This design was run with modified .lib files in place of the original ASAP7 PDK's. Gate delays, capacitances and power were changed (see the excerpt below), so these are not the results of the original ASAP7. The PDK's .lef, .gds and wire RC files are unchanged.

## src/rtl/fifo_arb_pkg.sv

```systemverilog
// Shared types and default sizes for the FIFO write-port arbiter.
package fifo_arb_pkg;

    typedef enum logic {
        IDLE,
        GRANT
    } arb_state_t;

    localparam int DEFAULT_WIDTH     = 8;
    localparam int DEFAULT_NUM_REQ   = 4;
    localparam int DEFAULT_MAX_BURST = 4;

endpackage

```

## src/rtl/rr_picker.sv

```systemverilog
// Rotating-priority encoder: returns the first asserted request found when
// scanning from ptr upward, wrapping modulo NUM_REQ.
module rr_picker #(
    parameter int NUM_REQ = 4,
    parameter int IW      = $clog2(NUM_REQ)
) (
    input  logic [NUM_REQ-1:0] req,
    input  logic [IW-1:0]      ptr,
    output logic [IW-1:0]      idx,
    output logic               found
);

    logic [IW-1:0] cand;

    // Scan every position once, starting at ptr, keeping the first hit.
    always_comb begin
        idx   = '0;
        found = 1'b0;
        cand  = '0;
        for (int k = 0; k < NUM_REQ; k++) begin
            cand = IW'((int'(ptr) + k) % NUM_REQ);
            if (!found && req[cand]) begin
                found = 1'b1;
                idx   = cand;
            end
        end
    end

endmodule

```

## src/rtl/fifo_wr_arbiter.sv

```systemverilog
// Round-robin arbiter sharing one FIFO write port among NUM_REQ
// valid/ready producers; the winner keeps the port for up to MAX_BURST beats.
module fifo_wr_arbiter
    import fifo_arb_pkg::*;
#(
    parameter int WIDTH     = DEFAULT_WIDTH,
    parameter int NUM_REQ   = DEFAULT_NUM_REQ,
    parameter int MAX_BURST = DEFAULT_MAX_BURST
) (
    input  logic                       clk,
    input  logic                       rst,
    input  logic [NUM_REQ-1:0]         req_valid,
    input  logic [NUM_REQ*WIDTH-1:0]   req_data,
    output logic [NUM_REQ-1:0]         req_ready,
    input  logic                       full,
    output logic                       wr_enb,
    output logic [WIDTH-1:0]           wr_data,
    output logic [$clog2(NUM_REQ)-1:0] gnt_id,
    output logic                       busy
);

    localparam int IW = $clog2(NUM_REQ);
    localparam int CW = $clog2(MAX_BURST + 1);
    localparam logic [CW-1:0] LAST_BEAT = CW'(MAX_BURST - 1);
    localparam logic [IW-1:0] LAST_IDX  = IW'(NUM_REQ - 1);

    arb_state_t    state_q;
    logic [IW-1:0] owner_q;
    logic [IW-1:0] rrPtr_q;
    logic [CW-1:0] beatCnt_q;

    logic [IW-1:0] nextPtr_d;
    logic [IW-1:0] pickIdx;
    logic          pickFound;
    logic          ownerValid;
    logic          portOpen;

    rr_picker #(
        .NUM_REQ (NUM_REQ),
        .IW      (IW)
    ) uPicker (
        .req   (req_valid),
        .ptr   (rrPtr_q),
        .idx   (pickIdx),
        .found (pickFound)
    );

    assign busy   = (state_q == GRANT);
    assign gnt_id = owner_q;

    // Output mux: only the owner sees ready, and nothing is written while
    // the FIFO is full or reset is asserted, regardless of registered state.
    always_comb begin
        portOpen   = busy && !full && !rst;
        ownerValid = req_valid[owner_q];
        wr_data    = '0;
        req_ready  = '0;
        for (int i = 0; i < NUM_REQ; i++) begin
            if (owner_q == IW'(i)) begin
                wr_data      = req_data[i*WIDTH +: WIDTH];
                req_ready[i] = portOpen;
            end
        end
        wr_enb    = portOpen && ownerValid;
        nextPtr_d = (owner_q == LAST_IDX) ? '0 : owner_q + 1'b1;
    end

    // Arbitration FSM: grant in IDLE, count beats in GRANT, and release on
    // burst completion or when the owner stops presenting data.
    always_ff @(posedge clk) begin
        if (rst) begin
            state_q   <= IDLE;
            owner_q   <= '0;
            rrPtr_q   <= '0;
            beatCnt_q <= '0;
        end else begin
            case (state_q)
                IDLE: begin
                    if (pickFound) begin
                        owner_q   <= pickIdx;
                        beatCnt_q <= '0;
                        state_q   <= GRANT;
                    end
                end
                GRANT: begin
                    if (wr_enb) begin
                        if (beatCnt_q == LAST_BEAT) begin
                            state_q   <= IDLE;
                            rrPtr_q   <= nextPtr_d;
                            beatCnt_q <= '0;
                        end else begin
                            beatCnt_q <= beatCnt_q + 1'b1;
                        end
                    end else if (!ownerValid) begin
                        state_q   <= IDLE;
                        rrPtr_q   <= nextPtr_d;
                        beatCnt_q <= '0;
                    end
                end
                default: state_q <= IDLE;
            endcase
        end
    end

endmodule

```

## config.mk

```make
export PLATFORM = asap7
export DESIGN_NAME = fifo_wr_arbiter
export DESIGN_NICKNAME = d
export VERILOG_FILES = /design/src/rtl/fifo_arb_pkg.sv /design/src/rtl/rr_picker.sv /design/src/rtl/fifo_wr_arbiter.sv
export SDC_FILE = /design/constraint.sdc
export NUM_CORES = 1
export LEC_CHECK = 0
export ABC_AREA = 1
export BC_NLDM_LIB_FILES = /design/modified/asap7sc7p5t_AO_RVT_FF_nldm_211120.lib /design/modified/asap7sc7p5t_INVBUF_RVT_FF_nldm_220122.lib /design/modified/asap7sc7p5t_OA_RVT_FF_nldm_211120.lib /design/modified/asap7sc7p5t_SIMPLE_RVT_FF_nldm_211120.lib /design/modified/asap7sc7p5t_SEQ_RVT_FF_nldm_220123.lib
export BUFFER_PORTS_ARGS = -buffer_cell BUFx2_ASAP7_75t_R
export CORE_UTILIZATION = 45
export CORNER = BC
export CTS_CLUSTER_SIZE = 12
export DETAILED_ROUTE_END_ITERATION = 6
export GPL_TIMING_DRIVEN = 0
export PLACE_DENSITY = 0.89
export SLEW_MARGIN = 20
export SYNTH_ARGS = -nofsm -noshare
export SYNTH_HDL_FRONTEND = slang
export SYNTH_SLANG_ARGS = --single-unit
```

## constraint.sdc

```tcl
# times in ps, capacitances in fF
create_clock -name clk -period 160 [get_ports clk]
set_input_delay 0 -clock clk [delete_from_list [all_inputs] [get_ports clk]]
set_output_delay 0 -clock clk [all_outputs]
set_load 1 [all_outputs]
```

## asap7_excerpts/config.mk

```make
# Some lines of asap7/config.mk
# A value set with ?= is a default, which the design's own settings replace.
export DONT_USE_CELLS          = *x1p*_ASAP7* *xp*_ASAP7*
export DONT_USE_CELLS          += SDF* ICG*
export PLACE_DENSITY ?= 0.60
export MIN_ROUTING_LAYER       ?= M2
export MIN_CLK_ROUTING_LAYER   ?= M4
export MAX_ROUTING_LAYER       ?= M7
```

## asap7_excerpts/tech.lef

```lef
# Some lines of asap7/lef/asap7_tech_1x_201209.lef
LAYER M2
  TYPE ROUTING ;
  DIRECTION HORIZONTAL ;
  WIDTH 0.018 ;
  PITCH 0.045 0.036 ;
END M2
LAYER M3
  TYPE ROUTING ;
  DIRECTION VERTICAL ;
  PITCH 0.036 ;
  WIDTH 0.018 ;
END M3
LAYER M4
  TYPE ROUTING ;
  DIRECTION HORIZONTAL ;
  PITCH 0.048 ;
  WIDTH 0.024 ;
END M4
LAYER M5
  TYPE ROUTING ;
  DIRECTION VERTICAL ;
  PITCH 0.048 ;
  WIDTH 0.024 ;
END M5
LAYER M6
  TYPE ROUTING ;
  DIRECTION HORIZONTAL ;
  PITCH 0.064 ;
  WIDTH 0.032 ;
END M6
LAYER M7
  TYPE ROUTING ;
  DIRECTION VERTICAL ;
  PITCH 0.064 ;
  WIDTH 0.032 ;
  TYPE ROUTING ;
  DIRECTION VERTICAL ;
END M7
# Some lines of asap7/lef/asap7sc7p5t_28_R_1x_220121a.lef
SITE asap7sc7p5t
  CLASS CORE ;
  SIZE 0.054 BY 0.270 ;
END asap7sc7p5t
```

## asap7_excerpts/setRC.tcl

```tcl
# Some lines of asap7/setRC.tcl
# kohm/um and fF/um, for estimates until the routed wires are extracted.
set_layer_rc -layer M2 -resistance 4.62311E-02 -capacitance 1.84542E-01
set_layer_rc -layer M3 -resistance 3.63251E-02 -capacitance 1.53955E-01
set_layer_rc -layer M4 -resistance 2.03083E-02 -capacitance 1.89434E-01
set_layer_rc -layer M5 -resistance 1.93005E-02 -capacitance 1.71593E-01
set_layer_rc -layer M6 -resistance 1.18619E-02 -capacitance 1.76146E-01
set_layer_rc -layer M7 -resistance 1.25311E-02 -capacitance 1.47030E-01
set_wire_rc -signal -resistance 3.23151E-02 -capacitance 1.73323E-01
set_wire_rc -clock -resistance 5.13971E-02 -capacitance 1.44549E-01
```

## asap7_excerpts/modified/cells.lib

```liberty
/* modified .lib: these are not the original PDK's values */
/* An excerpt, not the whole library; the values are the modified ones that the flow read. It holds,
   for a selection of cell families, the type with the most instances after synthesis (run 1). It
   also covers part of the worst setup path after synthesis (run 1). Delay tables are given for some
   arcs of that path, cut to the rows and columns near its slews and loads. The other tables are
   samples, cut to their first index points. Units and nominal conditions, the same in each file,
   are given once. Everything else is left out. */
/* /design/modified/asap7sc7p5t_AO_RVT_FF_nldm_211120.lib (modified) */
library (asap7sc7p5t_AO_RVT_FF_nldm_211120) {
  delay_model : table_lookup;
  capacitive_load_unit (1,ff);
  leakage_power_unit : "1pW";
  time_unit : "1ps";
  voltage_unit : "1V";
  nom_voltage : 0.77;
  lu_table_template (delay_template_7x7_x1) {
    variable_1 : input_net_transition;
    variable_2 : total_output_net_capacitance;
  }
  cell (AO22x1_ASAP7_75t_R) {
    area : 0.13122;
    leakage_power () {
      value : 125.067;
    }
    pin (Y) {
      direction : output;
      function : "(A1 * A2) + (B1 * B2)";
      max_capacitance : 46.08;
    }
    pin (A1) {
      direction : input;
      capacitance : 0.419272;
    }
    pin (A2) {
      direction : input;
      capacitance : 0.455604;
    }
    pin (B1) {
      direction : input;
      capacitance : 0.443881;
    }
    pin (B2) {
      direction : input;
      capacitance : 0.47079;
    }
  }
  cell (AOI21x1_ASAP7_75t_R) {
    area : 0.11664;
    pin (Y) {
      direction : output;
      function : "(!A1 * !B) + (!A2 * !B)";
      max_capacitance : 23.04;
      timing () {
        related_pin : "A2";
        timing_sense : negative_unate;
        timing_type : combinational;
        cell_rise (delay_template_7x7_x1) {
          index_1 ("5, 10, 20");
          index_2 ("0.36, 0.72");
          values ( \
            "8.80332, 10.076", \
            "10.3282, 11.6714", \
            "12.4953, 14.0774" \
          );
        }
      }
    }
    pin (A1) {
      direction : input;
      capacitance : 1.25219;
    }
    pin (A2) {
      direction : input;
      capacitance : 1.10067;
    }
    pin (B) {
      direction : input;
      capacitance : 1.25404;
    }
  }
}
/* /design/modified/asap7sc7p5t_INVBUF_RVT_FF_nldm_220122.lib (modified) */
library (asap7sc7p5t_INVBUF_RVT_FF_nldm_211120) {
  lu_table_template (delay_template_7x7_x1) {
    variable_1 : input_net_transition;
    variable_2 : total_output_net_capacitance;
  }
  power_lut_template (power_template_7x7_x1) {
    variable_1 : input_transition_time;
    variable_2 : total_output_net_capacitance;
  }
  cell (BUFx6f_ASAP7_75t_R) {
    area : 0.1458;
    leakage_power () {
      value : 474.893;
    }
    pin (Y) {
      direction : output;
      function : "A";
      max_capacitance : 184.32;
      timing () {
        related_pin : "A";
        timing_sense : positive_unate;
        timing_type : combinational;
        cell_fall (delay_template_7x7_x1) {
          index_1 ("5, 10, 20, 40");
          index_2 ("5.76, 11.52, 23.04");
          values ( \
            "13.4259, 16.194, 21.1046", \
            "15.1339, 17.9225, 22.8231", \
            "18.2655, 21.003, 25.9008", \
            "22.8159, 25.6803, 30.6838" \
          );
        }
      }
    }
    pin (A) {
      direction : input;
      capacitance : 1.19984;
    }
  }
  cell (INVx1_ASAP7_75t_R) {
    area : 0.04374;
    leakage_power () {
      value : 51.8598;
    }
    pin (Y) {
      direction : output;
      function : "!A";
      max_capacitance : 46.08;
      timing () {
        related_pin : "A";
        timing_sense : negative_unate;
        timing_type : combinational;
        cell_rise (delay_template_7x7_x1) {
          index_1 ("5, 10");
          index_2 ("0.72, 1.44, 2.88");
          values ( \
            "6.17767, 8.52665, 13.1263", \
            "7.93568, 10.5269, 15.1058" \
          );
        }
      }
      internal_power () {
        related_pin : "A";
        rise_power (power_template_7x7_x1) {
          index_1 ("5, 10, 20");
          index_2 ("0.72, 1.44, 2.88");
          values ( \
            "0.182653, 0.188116, 0.192598", \
            "0.175864, 0.179152, 0.182479", \
            "0.178235, 0.17952, 0.180592" \
          );
        }
      }
    }
    pin (A) {
      direction : input;
      capacitance : 0.642693;
    }
  }
}
/* /design/modified/asap7sc7p5t_OA_RVT_FF_nldm_211120.lib (modified) */
library (asap7sc7p5t_OA_RVT_FF_nldm_211120) {
  lu_table_template (delay_template_7x7_x1) {
    variable_1 : input_net_transition;
    variable_2 : total_output_net_capacitance;
  }
  cell (OAI21x1_ASAP7_75t_R) {
    area : 0.11664;
    leakage_power () {
      value : 166.666;
    }
    pin (Y) {
      direction : output;
      function : "(!A1 * !A2) + (!B)";
      max_capacitance : 46.08;
      timing () {
        related_pin : "A1";
        timing_sense : negative_unate;
        timing_type : combinational;
        cell_rise (delay_template_7x7_x1) {
          index_1 ("5, 10");
          index_2 ("0.72, 1.44, 2.88");
          values ( \
            "10.9025, 13.6423, 18.9432", \
            "13.0552, 15.752, 21.0692" \
          );
        }
      }
    }
    pin (A1) {
      direction : input;
      capacitance : 0.954192;
    }
    pin (A2) {
      direction : input;
      capacitance : 0.830768;
    }
    pin (B) {
      direction : input;
      capacitance : 1.06175;
    }
  }
}
/* /design/modified/asap7sc7p5t_SIMPLE_RVT_FF_nldm_211120.lib (modified) */
library (asap7sc7p5t_SIMPLE_RVT_FF_nldm_250407) {
  lu_table_template (delay_template_7x7) {
    variable_1 : input_net_transition;
    variable_2 : total_output_net_capacitance;
  }
  power_lut_template (power_template_7x7) {
    variable_1 : input_transition_time;
    variable_2 : total_output_net_capacitance;
  }
  cell (AND4x1_ASAP7_75t_R) {
    area : 0.10206;
    cell_leakage_power : 80.3207;
    leakage_power () {
      value : 80.3207;
    }
    pin (Y) {
      direction : output;
      function : "(A * B * C * D)";
      max_capacitance : 46.08;
      timing () {
        related_pin : "A";
        timing_sense : positive_unate;
        timing_type : combinational;
        cell_rise (delay_template_7x7) {
          index_1 ("5, 10, 20");
          index_2 ("0.72, 1.44");
          values ( \
            "19.986, 23.0156", \
            "21.2015, 24.2297", \
            "23.9223, 26.9367" \
          );
        }
      }
    }
    pin (A) {
      direction : input;
      capacitance : 0.493193;
    }
    pin (B) {
      direction : input;
      capacitance : 0.460394;
    }
    pin (C) {
      direction : input;
      capacitance : 0.459083;
    }
    pin (D) {
      direction : input;
      capacitance : 0.472542;
    }
  }
  cell (NAND2x1_ASAP7_75t_R) {
    area : 0.08748;
    cell_leakage_power : 109.534;
    leakage_power () {
      value : 109.534;
    }
    pin (Y) {
      direction : output;
      function : "(!A) + (!B)";
      max_capacitance : 46.08;
      timing () {
        related_pin : "B";
        timing_sense : negative_unate;
        timing_type : combinational;
        cell_fall (delay_template_7x7) {
          index_1 ("10, 20, 40");
          index_2 ("0.72, 1.44");
          values ( \
            "6.33889, 8.20779", \
            "7.677, 10.1578", \
            "9.19413, 12.5235" \
          );
        }
      }
      internal_power () {
        related_pin : "B";
        rise_power (power_template_7x7) {
          index_1 ("5, 10");
          index_2 ("0.72, 1.44, 2.88");
          values ( \
            "0.349639, 0.382269, 0.412124", \
            "0.318892, 0.347201, 0.380129" \
          );
        }
      }
    }
    pin (A) {
      direction : input;
      capacitance : 0.830815;
    }
    pin (B) {
      direction : input;
      capacitance : 0.832023;
    }
  }
  cell (NOR2x1_ASAP7_75t_R) {
    area : 0.08748;
    cell_leakage_power : 56.4237;
    leakage_power () {
      value : 56.4237;
    }
    pin (Y) {
      direction : output;
      function : "(!A * !B)";
      max_capacitance : 46.08;
      timing () {
        related_pin : "A";
        timing_sense : negative_unate;
        timing_type : combinational;
        cell_rise (delay_template_7x7) {
          index_1 ("5, 10, 20");
          index_2 ("0.72, 1.44, 2.88");
          values ( \
            "11.9441, 15.2695, 21.7737", \
            "14.0895, 17.5211, 24.0578", \
            "16.8535, 20.9449, 28.2082" \
          );
        }
      }
    }
    pin (A) {
      direction : input;
      capacitance : 0.81708;
    }
    pin (B) {
      direction : input;
      capacitance : 0.828143;
    }
  }
  cell (OR3x1_ASAP7_75t_R) {
    area : 0.08748;
    pin (Y) {
      direction : output;
      function : "(A) + (B) + (C)";
      max_capacitance : 46.08;
      timing () {
        related_pin : "A";
        timing_sense : positive_unate;
        timing_type : combinational;
        cell_fall (delay_template_7x7) {
          index_1 ("20, 40");
          index_2 ("0.72, 1.44");
          values ( \
            "26.7156, 29.8044", \
            "32.1052, 35.2987" \
          );
        }
      }
    }
    pin (A) {
      direction : input;
      capacitance : 0.607936;
    }
    pin (B) {
      direction : input;
      capacitance : 0.570264;
    }
    pin (C) {
      direction : input;
      capacitance : 0.601029;
    }
  }
  cell (OR5x1_ASAP7_75t_R) {
    area : 0.11664;
    cell_leakage_power : 94.9878;
    leakage_power () {
      value : 94.9878;
    }
    pin (Y) {
      direction : output;
      function : "(A) + (B) + (C) + (D) + (E)";
      max_capacitance : 46.08;
    }
    pin (A) {
      direction : input;
      capacitance : 0.527626;
    }
    pin (B) {
      direction : input;
      capacitance : 0.485905;
    }
    pin (C) {
      direction : input;
      capacitance : 0.484041;
    }
    pin (D) {
      direction : input;
      capacitance : 0.484418;
    }
    pin (E) {
      direction : input;
      capacitance : 0.522334;
    }
  }
  cell (XOR2x2_ASAP7_75t_R) {
    area : 0.16038;
    cell_leakage_power : 165.606;
    leakage_power () {
      value : 165.606;
    }
    pin (Y) {
      direction : output;
      function : "(A * !B) + (!A * B)";
      max_capacitance : 92.16;
      timing () {
        related_pin : "A";
        timing_sense : non_unate;
        timing_type : combinational;
        cell_rise (delay_template_7x7) {
          index_1 ("5, 10");
          index_2 ("1.44, 2.88, 5.76");
          values ( \
            "24.8792, 27.6636, 32.4035", \
            "26.4595, 29.2484, 33.9873" \
          );
        }
      }
    }
    pin (A) {
      direction : input;
      capacitance : 0.756828;
    }
    pin (B) {
      direction : input;
      capacitance : 0.822122;
    }
  }
}
/* /design/modified/asap7sc7p5t_SEQ_RVT_FF_nldm_220123.lib (modified) */
library (asap7sc7p5t_SEQ_RVT_FF_nldm_220123) {
  lu_table_template (delay_template_7x7) {
    variable_1 : input_net_transition;
    variable_2 : total_output_net_capacitance;
  }
  power_lut_template (passive_power_template_7x1) {
    variable_1 : input_transition_time;
  }
  cell (DFFHQNx1_ASAP7_75t_R) {
    area : 0.2916;
    leakage_power () {
      value : 186.866;
    }
    pin (QN) {
      direction : output;
      function : "IQN";
      max_capacitance : 46.08;
      timing () {
        related_pin : "CLK";
        timing_sense : non_unate;
        timing_type : rising_edge;
        cell_fall (delay_template_7x7) {
          index_1 ("5, 10, 20");
          index_2 ("1.44, 2.88, 5.76, 11.52");
          values ( \
            "37.2206, 43.2281, 52.4425, 67.8112", \
            "38.8098, 44.8188, 54.0322, 69.3856", \
            "41.6344, 47.6371, 56.8535, 72.2384" \
          );
        }
      }
    }
    pin (CLK) {
      direction : input;
      capacitance : 0.391508;
      internal_power () {
        when : "(!D * !QN)";
        fall_power (passive_power_template_7x1) {
          index_1 ("5, 10, 20");
          values ( \
            "1.2117, 1.20192, 1.19321" \
          );
        }
      }
    }
    pin (D) {
      direction : input;
      capacitance : 0.466012;
    }
    ff (IQN,IQNN) {
      clocked_on : "CLK";
      next_state : "!D";
    }
  }
}
```

The following results are with the modified .lib, not the original.
Yosys cells after proc, flatten, opt, wreduce, memory -nomap -nowiden. Cells that the tools add are included. W data, S select, Z words.

Logic and storage cells: 78. Register bits: 8. Input bits: 39. Output and inout bits: 16.

Add/subtract/negate cells: 5. Equal/unequal tests: 8. Muxes and demuxes: 40. $lt $le $gt $ge: 5. Bitwise gates (word level): 1. Reduce and logical (&&, ||, !) cells: 15.

Operators with widths (number): $mux W8 (4); $mux W1 (17); $mux W2 (8); $lt A2 B3 Y1 const B (5); $mux W3 (4); $bmux W1 S2 (5); $logic_and A1 B1 Y1 (6); $pmux W3 S2 (1); $logic_not A1 Y1 (5); $add A2 B1 Y2 const B (2); $add A2 B2 Y2 const B (2); $eq A2 B2 Y1 const B (2); $ne A2 B2 Y1 const B (2); $reduce_and A2 Y1 (2); $add A3 B1 Y3 const B (1); $eq A3 B2 Y1 const B (1); $ne A3 B3 Y1 const B (1); $reduce_and A3 Y1 (1); $eq A2 B1 Y1 const B (1); $logic_not A2 Y1 (1); $ne A2 B1 Y1 const B (1); $pmux W1 S2 (1); $not A1 Y1 (1).

Depth between registers and ports, before layout. Gate-level depths: netlist (run 1).

Word-level depth: 14. Mapped depth: 12. Mapped depth without buffers: 11.

Modules after synthesis. Synthesis (run 1) repeated with hierarchy kept, for this count alone.

Cell total of the unflattened synthesis: 180. Area, all modules: 20.295 um^2.

Modules (own cells, without submodules): fifo_wr_arbiter (area an instance 14.565 um^2, sequential area each 2.333 um^2, cells each 132, times used 1); rr_picker (area an instance 5.730 um^2, sequential area each 0.000 um^2, cells each 48, times used 1).

Worst setup path after synthesis (run 1). Ideal clock, no wire load.

Kind: flip-flop to flip-flop. From: reg state_q (netlist: busy). To: reg rrPtr_q[0]. Library setup time: 15.3 ps. Cell stages (with the launch flop): 7. Data arrival time: 159.0 ps. Path buffers: 1. Period minus slack after synthesis: 174.3 ps. Required time: 144.7 ps. Setup slack: -14.3 ps. Cell sequence: DFFHQNx1 OR3x1 BUFx6f OR3x2 NAND2x2 NAND2x1 AOI21x1.

Word-level cells in the longest chain between the ends: 5. Elaborated cells between the ends (all ways): 7. Those cells by class: 2 x eq/ne; 1 x mux; 4 x reduce/logical.

RTL lines: start, declared (RTL line fifo_wr_arbiter.sv:27) `arb_state_t state_q;`; start signal, assigned (RTL line fifo_wr_arbiter.sv:72) `state_q <= IDLE;`; start signal, assigned (RTL line fifo_wr_arbiter.sv:82) `state_q <= GRANT;`; start signal, assigned (RTL line fifo_wr_arbiter.sv:88) `state_q <= IDLE;`; $logic_and A1 B1 Y1 (2 in a row) (RTL line fifo_wr_arbiter.sv:54) `portOpen = busy && !full && !rst;`; $logic_and A1 B1 Y1 (RTL line fifo_wr_arbiter.sv:64) `wr_enb = portOpen && ownerValid;`; $ne A2 B1 Y1 (no line) or $ne A2 B2 Y1 (tied branches); $reduce_and A3 Y1 (no line); end signal, assigned (RTL line fifo_wr_arbiter.sv:89) `rrPtr_q <= nextPtr_d;`; end signal, assigned (RTL line fifo_wr_arbiter.sv:96) `rrPtr_q <= nextPtr_d;`; end, declared (RTL line fifo_wr_arbiter.sv:29) `logic [IW-1:0] rrPtr_q;`.

Several ways; a longest one is shown, not always the timed one. A chain may end at the register's enable or synchronous reset.

Worst setup path after layout (run 1).
From: reg owner_q[0] (netlist: gnt_id[0]). To: reg beatCnt_q[2].

Word-level cells in the longest chain between the ends: 5. Elaborated cells between the ends (all ways): 7. Those cells by class: 1 x eq/ne; 4 x mux; 2 x reduce/logical.

RTL lines: start, declared (RTL line fifo_wr_arbiter.sv:28) `logic [IW-1:0] owner_q;`; start signal, assigned (RTL line fifo_wr_arbiter.sv:80) `owner_q <= pickIdx;`; $bmux W1 S2 (*) (RTL line fifo_wr_arbiter.sv:55) `ownerValid = req_valid[owner_q];`; $mux W1 (not written as such) (*) (RTL line fifo_wr_arbiter.sv:55); $logic_and A1 B1 Y1 (RTL line fifo_wr_arbiter.sv:64); $mux W3 or $ne A3 B3 Y1 (tied branches); $pmux W3 S2 or $reduce_and A2 Y1 (tied branches); end signal, assigned (RTL line fifo_wr_arbiter.sv:92) `beatCnt_q <= beatCnt_q + 1'b1;`; end, declared (RTL line fifo_wr_arbiter.sv:30) `logic [CW-1:0] beatCnt_q;`.

Every way passes the cells marked *; elsewhere a longest branch is shown, timed or not. The select of a mux whose other input is x is not followed.

Cells and area after synthesis (run 1), for the excerpt's cell types.
Cells by type: NAND2x1 (number 42, total area 3.674 um^2); INVx1 (number 29, total area 1.268 um^2); AO22x1 (number 9, total area 1.181 um^2); DFFHQNx1 (number 8, total area 2.333 um^2); AOI21x1 (number 7, total area 0.816 um^2); OAI21x1 (number 7, total area 0.816 um^2); NOR2x1 (number 5, total area 0.437 um^2); BUFx6f (number 4, total area 0.583 um^2); XOR2x2 (number 2, total area 0.321 um^2); OR5x1 (number 1, total area 0.117 um^2); AND4x1 (number 1, total area 0.102 um^2); OR3x1 (number 1, total area 0.087 um^2); other types (15) (number 43, total area 5.438 um^2); total (number 159, total area 17.175 um^2).

Worst setup path after synthesis (run 1), arc by arc. Ideal clock, no wire load.

Kind: flip-flop to flip-flop. Clock arrival at the launching flip-flop: 0.0 ps.

Arc by arc: DFFHQNx1 (arc CLK to QN, edges rise to fall, input slew 0.0 ps, fanout 5, load capacitance 3.72 fF, arc delay 44.3 ps); OR3x1 (arc A to Y, edges fall to fall, input slew 29.8 ps, fanout 1, load capacitance 1.20 fF, arc delay 31.4 ps); BUFx6f (arc A to Y, edges fall to fall, input slew 13.7 ps, fanout 7, load capacitance 6.13 fF, arc delay 16.5 ps); OR3x2 (arc A to Y, edges fall to fall, input slew 8.8 ps, fanout 3, load capacitance 3.90 fF, arc delay 34.2 ps); NAND2x2 (arc B to Y, edges fall to rise, input slew 19.9 ps, fanout 3, load capacitance 2.63 fF, arc delay 12.7 ps); NAND2x1 (arc B to Y, edges rise to fall, input slew 19.1 ps, fanout 1, load capacitance 1.10 fF, arc delay 8.8 ps); AOI21x1 (arc A2 to Y, edges fall to rise, input slew 11.3 ps, fanout 1, load capacitance 0.47 fF, arc delay 11.0 ps).

Data arrival time: 159.0 ps. Required time: 144.7 ps. Setup slack: -14.3 ps.

The following results are with the modified .lib, not the original.
==> impl_metrics.json, run 1 <==
{
  "status": "complete, but fails checks",
  "violations": "negative setup slack",
  "synth_cells": 159,
  "yosysTopAreaCell": "NAND2x1",
  "drive_above_1_share_pct": 51.1,
  "drc": 0,
  "ios": 55,
  "crit_path_frequent_cell": "NAND2x1",
  "yosysUniqueCellTypes": 27,
  "clock_latency_ps": 27,
  "fp.dieH_um": 8.18,
  "worstPathCellList": "BUFx6f, BUFx6f, NAND2x2, OAI21x1, NAND2x1, AOI21x1, NAND2x1, NAND2x1, NAND3x1, INVx2",
  "post-route-min-period_ps": 189,
  "gr-total-overflow": 0,
  "cp_slowest_cell": "DFFHQNx1",
  "syn_avg_cell_area_um2": 0.108,
  "syn_to_final_growth_pct": 50.3,
  "max_stage_delay_ps": 42,
  "clock-root-buffer": "BUFx2",
  "final-max-slew-violation-count": 0,
  "reg2reg_depth": 10,
  "irDropWorstVdd_v": 0.0103,
  "rr_startpoint": "gnt_id[0]$_SDFFE_PP0P_",
  "worst_pin_slew_ps": 47.1,
  "rr_endpoint": "beatCnt_q[2]$_SDFFE_PP0P_",
  "setup_violations": 20,
  "synth.most_common_cell": "NAND2x1",
  "rsz0062_at_grt": "yes",
  "synth_area_leaders": "NAND2x1 21%, DFFHQNx1 14%, NAND3x1 11%, INVx1 7.4%, AO22x1 6.9%",
  "n_antenna_cell": 0,
  "synth.top_cell.area_share_pct": 21.4,
  "start_util_pct": 47.4,
  "synth-seq-area-share_pct": 13.6,
  "ctsLongestPathBuffers": 2,
  "synth_common_cells": "42 x NAND2x1, 29 x INVx1, 12 x NAND3x1, 9 x AO22x1",
  "route.detailed.wl_per_inst_um": 1.68,
  "num_rows": 22,
  "wl_m2_um": 172,
  "grt_use_total_pct": 8.51,
  "dp_hpwl_um": 328,
  "r2r_slack_ps": -29,
  "finalWorstSetupSlack_ps": -29.1,
  "synth_seq_cells": 8,
  "final_util_pct": 71.2,
  "fillers": 187,
  "finClkSkew_ps": 1.84,
  "max_freq_mhz": 5290,
  "whs_endpoint": "gnt_id[0]$_SDFFE_PP0P_",
  "wl_m4_um": 53,
  "vias": 1649,
  "netlist_area_um2": 17.2,
  "maxCapViolCount": 0,
  "leakagePower_nw": 28.1,
  "startpoint_type": "flip-flop",
  "numCtsBuffers": 3,
  "vias_per_cell": 5.91,
  "post-route-period-util_pct": 118,
  "grt_pass1_wl_um": 727,
  "core-area_um2": 36.2,
  "grt_max_degree": 10,
  "wl_m3_um": 233,
  "layout.nets": 276,
  "worstHoldPathCells": 4,
  "worst_setup_hold_path_clk_slew_ps": 9,
  "cts_tree": "done",
  "htreeDepth": 1,
  "totalWireLength_um": 470,
  "hp-class": "primary input to flip-flop",
  "drt_iter0_drc": 32,
  "fp.dieArea_um2": 66.9,
  "drtAntennaViolNets": 0,
  "grt_pass1_vias": 1562,
  "relSlewSlack_pct": 85.3,
  "numPortBuffers": 53,
  "highest_layer": "M5",
  "synthFlopType": "DFFHQNx1",
  "timing_hold_violations_final": 0,
  "clock-sinks": 8,
  "die_w_um": 8.18,
  "yosysWarningCount": 1,
  "drt_first_pass_iters": 3,
  "path_class": "flip-flop to flip-flop",
  "min_from": "rst",
  "cp.required_ps": 183,
  "finalPower_uw": 868,
  "end_kind": "flip-flop",
  "critPathArrivalTime_ps": 212,
  "power.density_mw_per_mm2": 33600,
  "synthArstFlopShare_pct": 0,
  "gp_congestion": 0.551,
  "synth_nets": 198,
  "worstPathMaxFanout": 5
}
==> placed cells by master, fill, tap and decap left out, drive strengths merged <==
| cell type | Yosys | layout |
|---|---|---|
| AND2 | 1 | 1 |
| AND4 | 1 | 1 |
| AO21 | 8 | 8 |
| AO22 | 9 | 9 |
| AOI21 | 7 | 7 |
| AOI211 | 1 | 1 |
| BUF | 5 | 80 |
| DFFHQN | 8 | 8 |
| INV | 33 | 33 |
| NAND2 | 46 | 46 |
| NAND3 | 12 | 12 |
| NOR2 | 6 | 7 |
| OA21 | 1 | 1 |
| OA22 | 1 | 1 |
| OAI21 | 7 | 7 |
| OAI22 | 6 | 6 |
| OR2 | 1 | 1 |
| OR3 | 2 | 2 |
| OR5 | 1 | 1 |
| XNOR2 | 1 | 1 |
| XOR2 | 2 | 2 |
==> power breakdown <==
| group | switching [mW] | leakage [nW] | internal [mW] |
|---|---|---|---|
| sequential | 0.0106 | 1.66 | 0.156 |
| clock | 0.0215 | 0.237 | 0.0412 |
| combinational | 0.241 | 26.2 | 0.398 |
==> logic make-up after synthesis <==
kind of cell	share of synthesized area [%]
xor gates and xnor gates	2.80
and+or+nand+nor	42.8
buffers and inverters	12.8
AOI/OAI and AO/OA	28.0
DFF	13.6
==> stage by stage <==
stage | area, um2 | TNS, ps | setup WS (ps) | hold slack, ps | std cells
after CTS | 25.2 | -328 | -24.2 | 7.27 | 276
after floorplan | 17.3 | -67.8 | -13.4 | 8.59 | 159
after detailed placement | 22.5 | -300 | -23.8 | 10.3 | 256
final | 25.8 | -406 | -29.1 | 8.51 | 279
after global routing | 25.8 | -543 | -36.1 | 7.20 | 279
after global placement | 22.5 | -275 | -22.0 | 9.88 | 256
==> cell type report <==
| type | instances | area, um2 | area share, % |
|---|---|---|---|
| multi-input cells | 114 | 13.6 | 52.9 |
| repair buffers | 72 | 5.89 | 22.8 |
| flip-flops and latches | 8 | 2.35 | 9.09 |
| inverters | 33 | 1.71 | 6.61 |
| well taps | 44 | 1.28 | 4.97 |
| plain buffers | 5 | 0.729 | 2.82 |
| clock buffers | 3 | 0.219 | 0.847 |
==> critical path, delay by kind of cell, from the launching register on <==
family	cells	cell delay (ps)
buffers and inverters	3	40
flip-flops	1	42
AND/OR/NAND/NOR	5	65
AO/OA/AOI/OAI	2	35
==> sequential cells by signal (all words and copies together) (netlist names) <==
name and cells:
busy 1, rrPtr_q 2, beatCnt_q 3, gnt_id 2
==> worst max path at each step <==
stage	from	endpoint	slack (ps)	cells after the start
after global routing	gnt_id[0]$_SDFFE_PP0P_	wr_enb	-36	7
after global placement	rrPtr_q[0]$_SDFFE_PP0P_	beatCnt_q[2]$_SDFFE_PP0P_	-22	10
after CTS	gnt_id[0]$_SDFFE_PP0P_	wr_enb	-24	7
final	gnt_id[0]$_SDFFE_PP0P_	beatCnt_q[2]$_SDFFE_PP0P_	-29	10
after detailed placement	gnt_id[1]$_SDFFE_PP0P_	wr_data[7]	-24	7
after floorplan	busy$_SDFF_PP0_	rrPtr_q[0]$_SDFFE_PP0P_	-13	6
==> layer usage <==
metal  track usage, %  vias to the layer above
M1                  -                      667
M2               17.8                      874
M3               18.5                       95
M4               3.47                       13
M5               1.30                        0
M6                  0                        0
M7                  0                        -
==> what timing repair did <==
action                     CTS  global route
hold endpoints to repair     5             0
hold buffers                 2             0
pin swaps                   21            12
gates resized for setup     31             8
setup endpoints to repair   20            19
setup buffers               12             3
gates cloned                 3             0
Note: power is estimated with default switching activity, not from simulation.
==> inputs of run 2 (changes only) <==
==> constraint.sdc (replaced) <==
# times in ps, capacitances in fF
create_clock -name clk -period 160 [get_ports clk]
set_input_delay 8 -clock clk [delete_from_list [all_inputs] [get_ports clk]]
set_output_delay 8 -clock clk [all_outputs]
set_load 1 [all_outputs]
The following results are with the modified .lib, not the original.
==> run 2 against run 1 <==
Compared with the run above: the flow still finishes with violations (negative setup slack); clock skew is essentially flat; clock power is essentially flat; combinational power grew 11%; highest routed layer unchanged; cell count grew 2.5%; fmax shrank 3.1%; global-route usage shrank 0.13 points; sequential power is essentially flat; register-to-register slack lost 6 ps; count of clock-buffer cells in the layout is the same; die area is the same; hold slack lost 6.5 ps; critical endpoint unchanged; flip-flop and latch count is the same.
==> impl_metrics.json, run 2 (synthesis results as in run 1) <==
{
  "vias": 1654,
  "finalPower_uw": 937,
  "max_stage_delay_ps": 38,
  "cts_tree": "done",
  "rr_startpoint": "gnt_id[0]$_SDFFE_PP0P_",
  "highest_layer": "M5",
  "drc": 0,
  "ctsLongestPathBuffers": 2,
  "crit_path_frequent_cell": "BUFx6f",
  "final_common_cell": "BUFx2",
  "drt_iter0_drc": 17,
  "end_kind": "flip-flop",
  "start_util_pct": 47.4,
  "largest_reg_flops": 3,
  "finalWorstSetupSlack_ps": -35.1,
  "die_w_um": 8.18,
  "finClkSkew_ps": 1.82,
  "post-route-min-period_ps": 195,
  "tns_ps": -519,
  "irDropWorstVdd_v": 0.0104,
  "place_worst_setup_slack_ps": -31.8,
  "worstPathMaxFanout": 8,
  "fp.dieArea_um2": 66.9,
  "ios": 55,
  "fin_area_um2": 27.0,
  "maxCapViolCount": 0,
  "post-route-period-util_pct": 122,
  "min_from": "rst",
  "worst_setup_hold_path_clk_slew_ps": 11,
  "rsz0062_at_grt": "yes",
  "p_clk_share_pct": 6.7,
  "cp.required_ps": 183,
  "dp_hpwl_um": 328,
  "violations": "negative setup slack",
  "totalWireLength_um": 483,
  "vias_per_cell": 5.78,
  "status": "complete, but fails checks",
  "htreeDepth": 1,
  "power_switching_uw": 282,
  "worstPathCellList": "BUFx6f, BUFx6f, NAND2x2, OAI21x1, NAND2x1, BUFx6f, NAND3x2, NAND3x1, NAND2x1, NAND3x1, INVx2",
  "timing_hold_violations_final": 0,
  "sequentialPowerShare_pct": 17.6,
  "wl_m4_um": 59,
  "final_cell_mix": "46 x BUFx2, 30 x NAND2x1, 28 x BUFx3, 25 x INVx1, 16 x NAND2x2",
  "numCtsBuffers": 3,
  "grt_pass1_vias": 1565,
  "swShare_pct": 30.1,
  "gp_congestion": 0.551,
  "clock-sinks": 8,
  "clock_latency_ps": 27,
  "num_rows": 22,
  "fp.dieH_um": 8.18,
  "place_area_um2": 22.5,
  "max_freq_mhz": 5130,
  "clock-root-buffer": "BUFx2",
  "n_antenna_cell": 0,
  "numPortBuffers": 53,
  "grt_pass1_wl_um": 714,
  "startpoint_type": "flip-flop",
  "core-area_um2": 36.2,
  "final-max-slew-violation-count": 0,
  "layout.nets": 283,
  "top_register": "beatCnt_q",
  "worst_pin_slew_ps": 45.3,
  "path_class": "flip-flop to flip-flop",
  "drt_first_pass_iters": 3,
  "setup_violations": 19,
  "p_int_uw": 655,
  "hp-class": "primary input to flip-flop",
  "cp_slowest_cell": "DFFHQNx1",
  "drive_above_1_share_pct": 53.7,
  "startpoint": "gnt_id[0]$_SDFFE_PP0P_",
  "final_util_pct": 74.5,
  "grt_max_degree": 10,
  "gr-total-overflow": 0,
  "reg2reg_depth": 11,
  "relSlewSlack_pct": 85.9,
  "worstHoldPathCells": 3,
  "leakagePower_nw": 30.8,
  "critPathArrivalTime_ps": 218,
  "wl_m3_um": 245,
  "route.detailed.wl_per_inst_um": 1.69,
  "grt_use_total_pct": 8.38,
  "p_comb_share_pct": 75.7,
  "syn_to_final_growth_pct": 57.1,
  "wl_m2_um": 165,
  "drtAntennaViolNets": 0,
  "power.density_mw_per_mm2": 34700
}
[run 2: cell count changes in the layout (fill, tap and decap cells not counted), moves of 2 or more]
cell	previous run	this run
BUFx2	51	46
BUFx3	21	28
BUFx6f	7	12
NAND2x1	32	30
NAND2x2	14	16
[run 2: worst max-delay path: cells and delay by family (launching register included)]
family,cells,cell delay (ps)
AO/OA/AOI/OAI,1,13
AND/OR/NAND/NOR,6,79
buffers and inverters,4,58
flip-flops,1,38
[run 2: final timing paths]
check,endpoint,slack (ps)
max reg2reg,beatCnt_q[2]$_SDFFE_PP0P_,-35
min reg2reg,beatCnt_q[2]$_SDFFE_PP0P_,48
max,beatCnt_q[2]$_SDFFE_PP0P_,-35
min,rrPtr_q[0]$_SDFFE_PP0P_,2
[run 2: cell type report]
| cell class | count | area [um2] |
|---|---|---|
| Fill cell | 177 | 9.26 |
| Timing Repair Buffer | 79 | 6.87 |
| Inverter | 33 | 1.72 |
| Buffer | 5 | 0.729 |
| Multi-Input combinational cell | 114 | 13.8 |
| Clock buffer | 3 | 0.219 |
| Sequential cell | 8 | 2.35 |
| Tap cell | 44 | 1.28 |
[run 2: power groups by stage]
stage	combinational, mW	sequential [mW]	clock (mW)
6_report	0.709	0.165	0.0626
5_1_grt	0.729	0.165	0.0673
4_1_cts	0.648	0.165	0.0629
3_5_place_dp	0.478	0.169	0
3_3_place_gp	0.474	0.169	0
2_1_floorplan	0.364	0.168	0
[run 2: metal layers]
layer  vias up  global-route usage, %
M1         681                      -
M2         853                   17.0
M3         104                   18.3
M4          16                   3.47
M5           0                   1.75
M6           0                      0
M7           -                      0
[run 2: metrics by stage]
stage	hold slack (ps)	std cells
6_report	2.04	286
5_1_grt	1.25	286
4_1_cts	1.33	278
3_5_place_dp	18.3	256
3_3_place_gp	17.9	256
2_1_floorplan	16.6	159
[run 2: what timing repair did]
action / in CTS / in global routing
setup buffers: 16 / 8
hold buffers: 1 / 0
gates cloned: 2 / 0
hold endpoints to repair: 4 / 0
pin swaps: 30 / 21
endpoints found under the setup margin: 21 / 20
gates resized for setup: 42 / 7
==> inputs of run 3 (changes only) <==
--- a/config.mk
+++ b/config.mk
@@ -8,12 +8,14 @@
 export ABC_AREA = 1
 export BC_NLDM_LIB_FILES = /design/modified/asap7sc7p5t_AO_RVT_FF_nldm_211120.lib /design/modified/asap7sc7p5t_INVBUF_RVT_FF_nldm_220122.lib /design/modified/asap7sc7p5t_OA_RVT_FF_nldm_211120.lib /design/modified/asap7sc7p5t_SIMPLE_RVT_FF_nldm_211120.lib /design/modified/asap7sc7p5t_SEQ_RVT_FF_nldm_220123.lib
 export BUFFER_PORTS_ARGS = -buffer_cell BUFx2_ASAP7_75t_R
+export CORE_ASPECT_RATIO = 1.2
 export CORE_UTILIZATION = 45
 export CORNER = BC
 export CTS_CLUSTER_SIZE = 12
 export DETAILED_ROUTE_END_ITERATION = 6
 export GPL_TIMING_DRIVEN = 0
 export PLACE_DENSITY = 0.89
+export SKIP_CTS_REPAIR_TIMING = 1
 export SLEW_MARGIN = 20
 export SYNTH_ARGS = -nofsm -noshare
 export SYNTH_HDL_FRONTEND = slang
The following results are with the modified .lib, not the original.
==> run 3 against run 2 <==
Compared with the run above: the run still ends with negative setup slack unresolved; global-route usage down 1.3 points; utilization down 1.8 points; hold slack better by 0.83 ps; sequential power about the same; cell count up 0.70%; die area up 0.16%; combinational power down 7.8%; critical endpoint is now wr_data[7]; largest power group unchanged.
==> impl_metrics.json, run 3 (synthesis results as in run 1) <==
{
  "status": "complete, but fails checks",
  "violations": "negative setup slack",
  "finalPower_uw": 885,
  "route.detailed.wl_per_inst_um": 1.66,
  "grt_pass1_wl_um": 621,
  "worstPathCellList": "INVx2, BUFx6f, NAND2x2, INVx2, AO21x1, OA22x2, BUFx3",
  "leakagePower_nw": 29.1,
  "post-route-period-util_pct": 124,
  "vias_per_cell": 5.83,
  "start_util_pct": 47.7,
  "max_freq_mhz": 5060,
  "numCtsBuffers": 3,
  "max_stage_delay_ps": 53,
  "drc": 0,
  "hp-class": "primary input to flip-flop",
  "r2r_slack_ps": -30,
  "crit_path_frequent_cell": "INVx2",
  "ios": 55,
  "rsz0062_at_grt": "yes",
  "reg2reg_depth": 11,
  "worstHoldPathCells": 3,
  "grt_use_total_pct": 7.05,
  "num_rows": 24,
  "maxCapViolCount": 0,
  "totalWireLength_um": 477,
  "clock-sinks": 8,
  "place_worst_setup_slack_ps": -33.2,
  "irDropWorstVdd_v": 0.0163,
  "drt_iter0_drc": 27,
  "cts_tree": "done",
  "n_antenna_cell": 0,
  "worstPathMaxFanout": 6,
  "numPortBuffers": 53,
  "gr-total-overflow": 0,
  "cp.required_ps": 152,
  "vias": 1678,
  "ctsLongestPathBuffers": 2,
  "rr_endpoint": "beatCnt_q[2]$_SDFFE_PP0P_",
  "startpoint": "gnt_id[1]$_SDFFE_PP0P_",
  "startpoint_type": "flip-flop",
  "drtAntennaViolNets": 0,
  "worst_setup_hold_path_clk_slew_ps": 10,
  "fp.dieH_um": 8.77,
  "fp.dieArea_um2": 67.0,
  "dp_hpwl_um": 339,
  "grt_pass1_vias": 1452,
  "end_kind": "output pin",
  "path_buf_inv": 4,
  "final_cell_mix": "49 x BUFx2, 35 x NAND2x1, 26 x BUFx3, 25 x INVx1",
  "finClkSkew_ps": 1.02,
  "worst_pin_slew_ps": 44.2,
  "rr_startpoint": "gnt_id[0]$_SDFFE_PP0P_",
  "grt_max_degree": 11,
  "timing_hold_violations_final": 0,
  "drive_above_1_share_pct": 51.2,
  "drt_first_pass_iters": 3,
  "post-route-min-period_ps": 198,
  "htreeDepth": 1,
  "layout.nets": 281,
  "finalWorstSetupSlack_ps": -37.8,
  "clock-root-buffer": "BUFx2",
  "min_from": "rst",
  "whs_endpoint": "beatCnt_q[1]$_SDFFE_PP0P_",
  "die_w_um": 7.64,
  "power.density_mw_per_mm2": 33800,
  "core-area_um2": 36.0,
  "path_class": "flip-flop to output pin",
  "final_common_cell": "BUFx2",
  "final-max-slew-violation-count": 0,
  "critPathArrivalTime_ps": 190,
  "largest_reg_flops": 3,
  "clock_latency_ps": 27,
  "syn_to_final_growth_pct": 52.4,
  "relSlewSlack_pct": 86.2,
  "setup_violations": 20,
  "crit_family": "flip-flops",
  "top_register": "beatCnt_q",
  "gp_congestion": 0.481,
  "cp_slowest_cell": "DFFHQNx2"
}
-- run 3: changes by cell type in the layout (fill, tap and decap cells not counted), moves of 2 or more --
cell | before | now
BUFx6f | 12 | 10
NAND2x1 | 30 | 35
BUFx2 | 46 | 49
NAND2x2 | 16 | 11
BUFx3 | 28 | 26
-- run 3: worst max-delay path by stage --
stage | slack (ps) | end | cells past startpoint
2_1_floorplan | -13 | rrPtr_q[0]$_SDFFE_PP0P_ | 6
3_3_place_gp | -30 | wr_data[7] | 7
3_5_place_dp | -33 | wr_data[7] | 7
4_1_cts | -63 | wr_data[7] | 7
5_1_grt | -41 | wr_data[7] | 7
6_report | -38 | wr_data[7] | 7
-- run 3: final cells by class --
type | instances | area [um2]
Multi-Input combinational cell | 114 | 13.4
Fill cell | 163 | 9.87
Timing Repair Buffer | 77 | 6.36
Sequential cell | 8 | 2.36
Inverter | 33 | 1.69
Tap cell | 48 | 1.40
Buffer | 5 | 0.729
Clock buffer | 3 | 0.219
-- run 3: where the power goes --
| part | switching, mW | internal [mW] | total (mW) |
|---|---|---|---|
| Clock | 0.0224 | 0.0412 | 0.0636 |
| Sequential | 0.0102 | 0.156 | 0.167 |
| Combinational | 0.240 | 0.414 | 0.654 |
-- run 3: worst register-to-register path: cells and delay by family (launching register included) --
family	cells	stage delay, ps
compound gates	2	31
flops	1	38
buf+inv	4	61
simple gates	5	57
-- run 3: metal layers --
metal / vias to the layer above / GRT usage, % / routed length [um]
M2: 868 / 15.6 / 162
M5: 0 / 1.61 / 14
M4: 15 / 2.16 / 64
M7: - / 0 / 0
M1: 677 / - / -
M6: 0 / 0 / 0
M3: 118 / 14.6 / 235
-- run 3: stage by stage --
step | cells | hold WS [ps] | setup TNS [ps] | instance area [um2] | util (%)
floorplan | 159 | 16.6 | -80.1 | 17.3 | -
global placement | 260 | 18.0 | -353 | 22.6 | 62.7
detailed placement | 260 | 18.4 | -366 | 22.6 | 62.7
CTS | 263 | -11.3 | -695 | 22.8 | 63.3
global route | 288 | 2.50 | -607 | 26.2 | 72.6
finish | 288 | 2.87 | -489 | 26.2 | 72.6
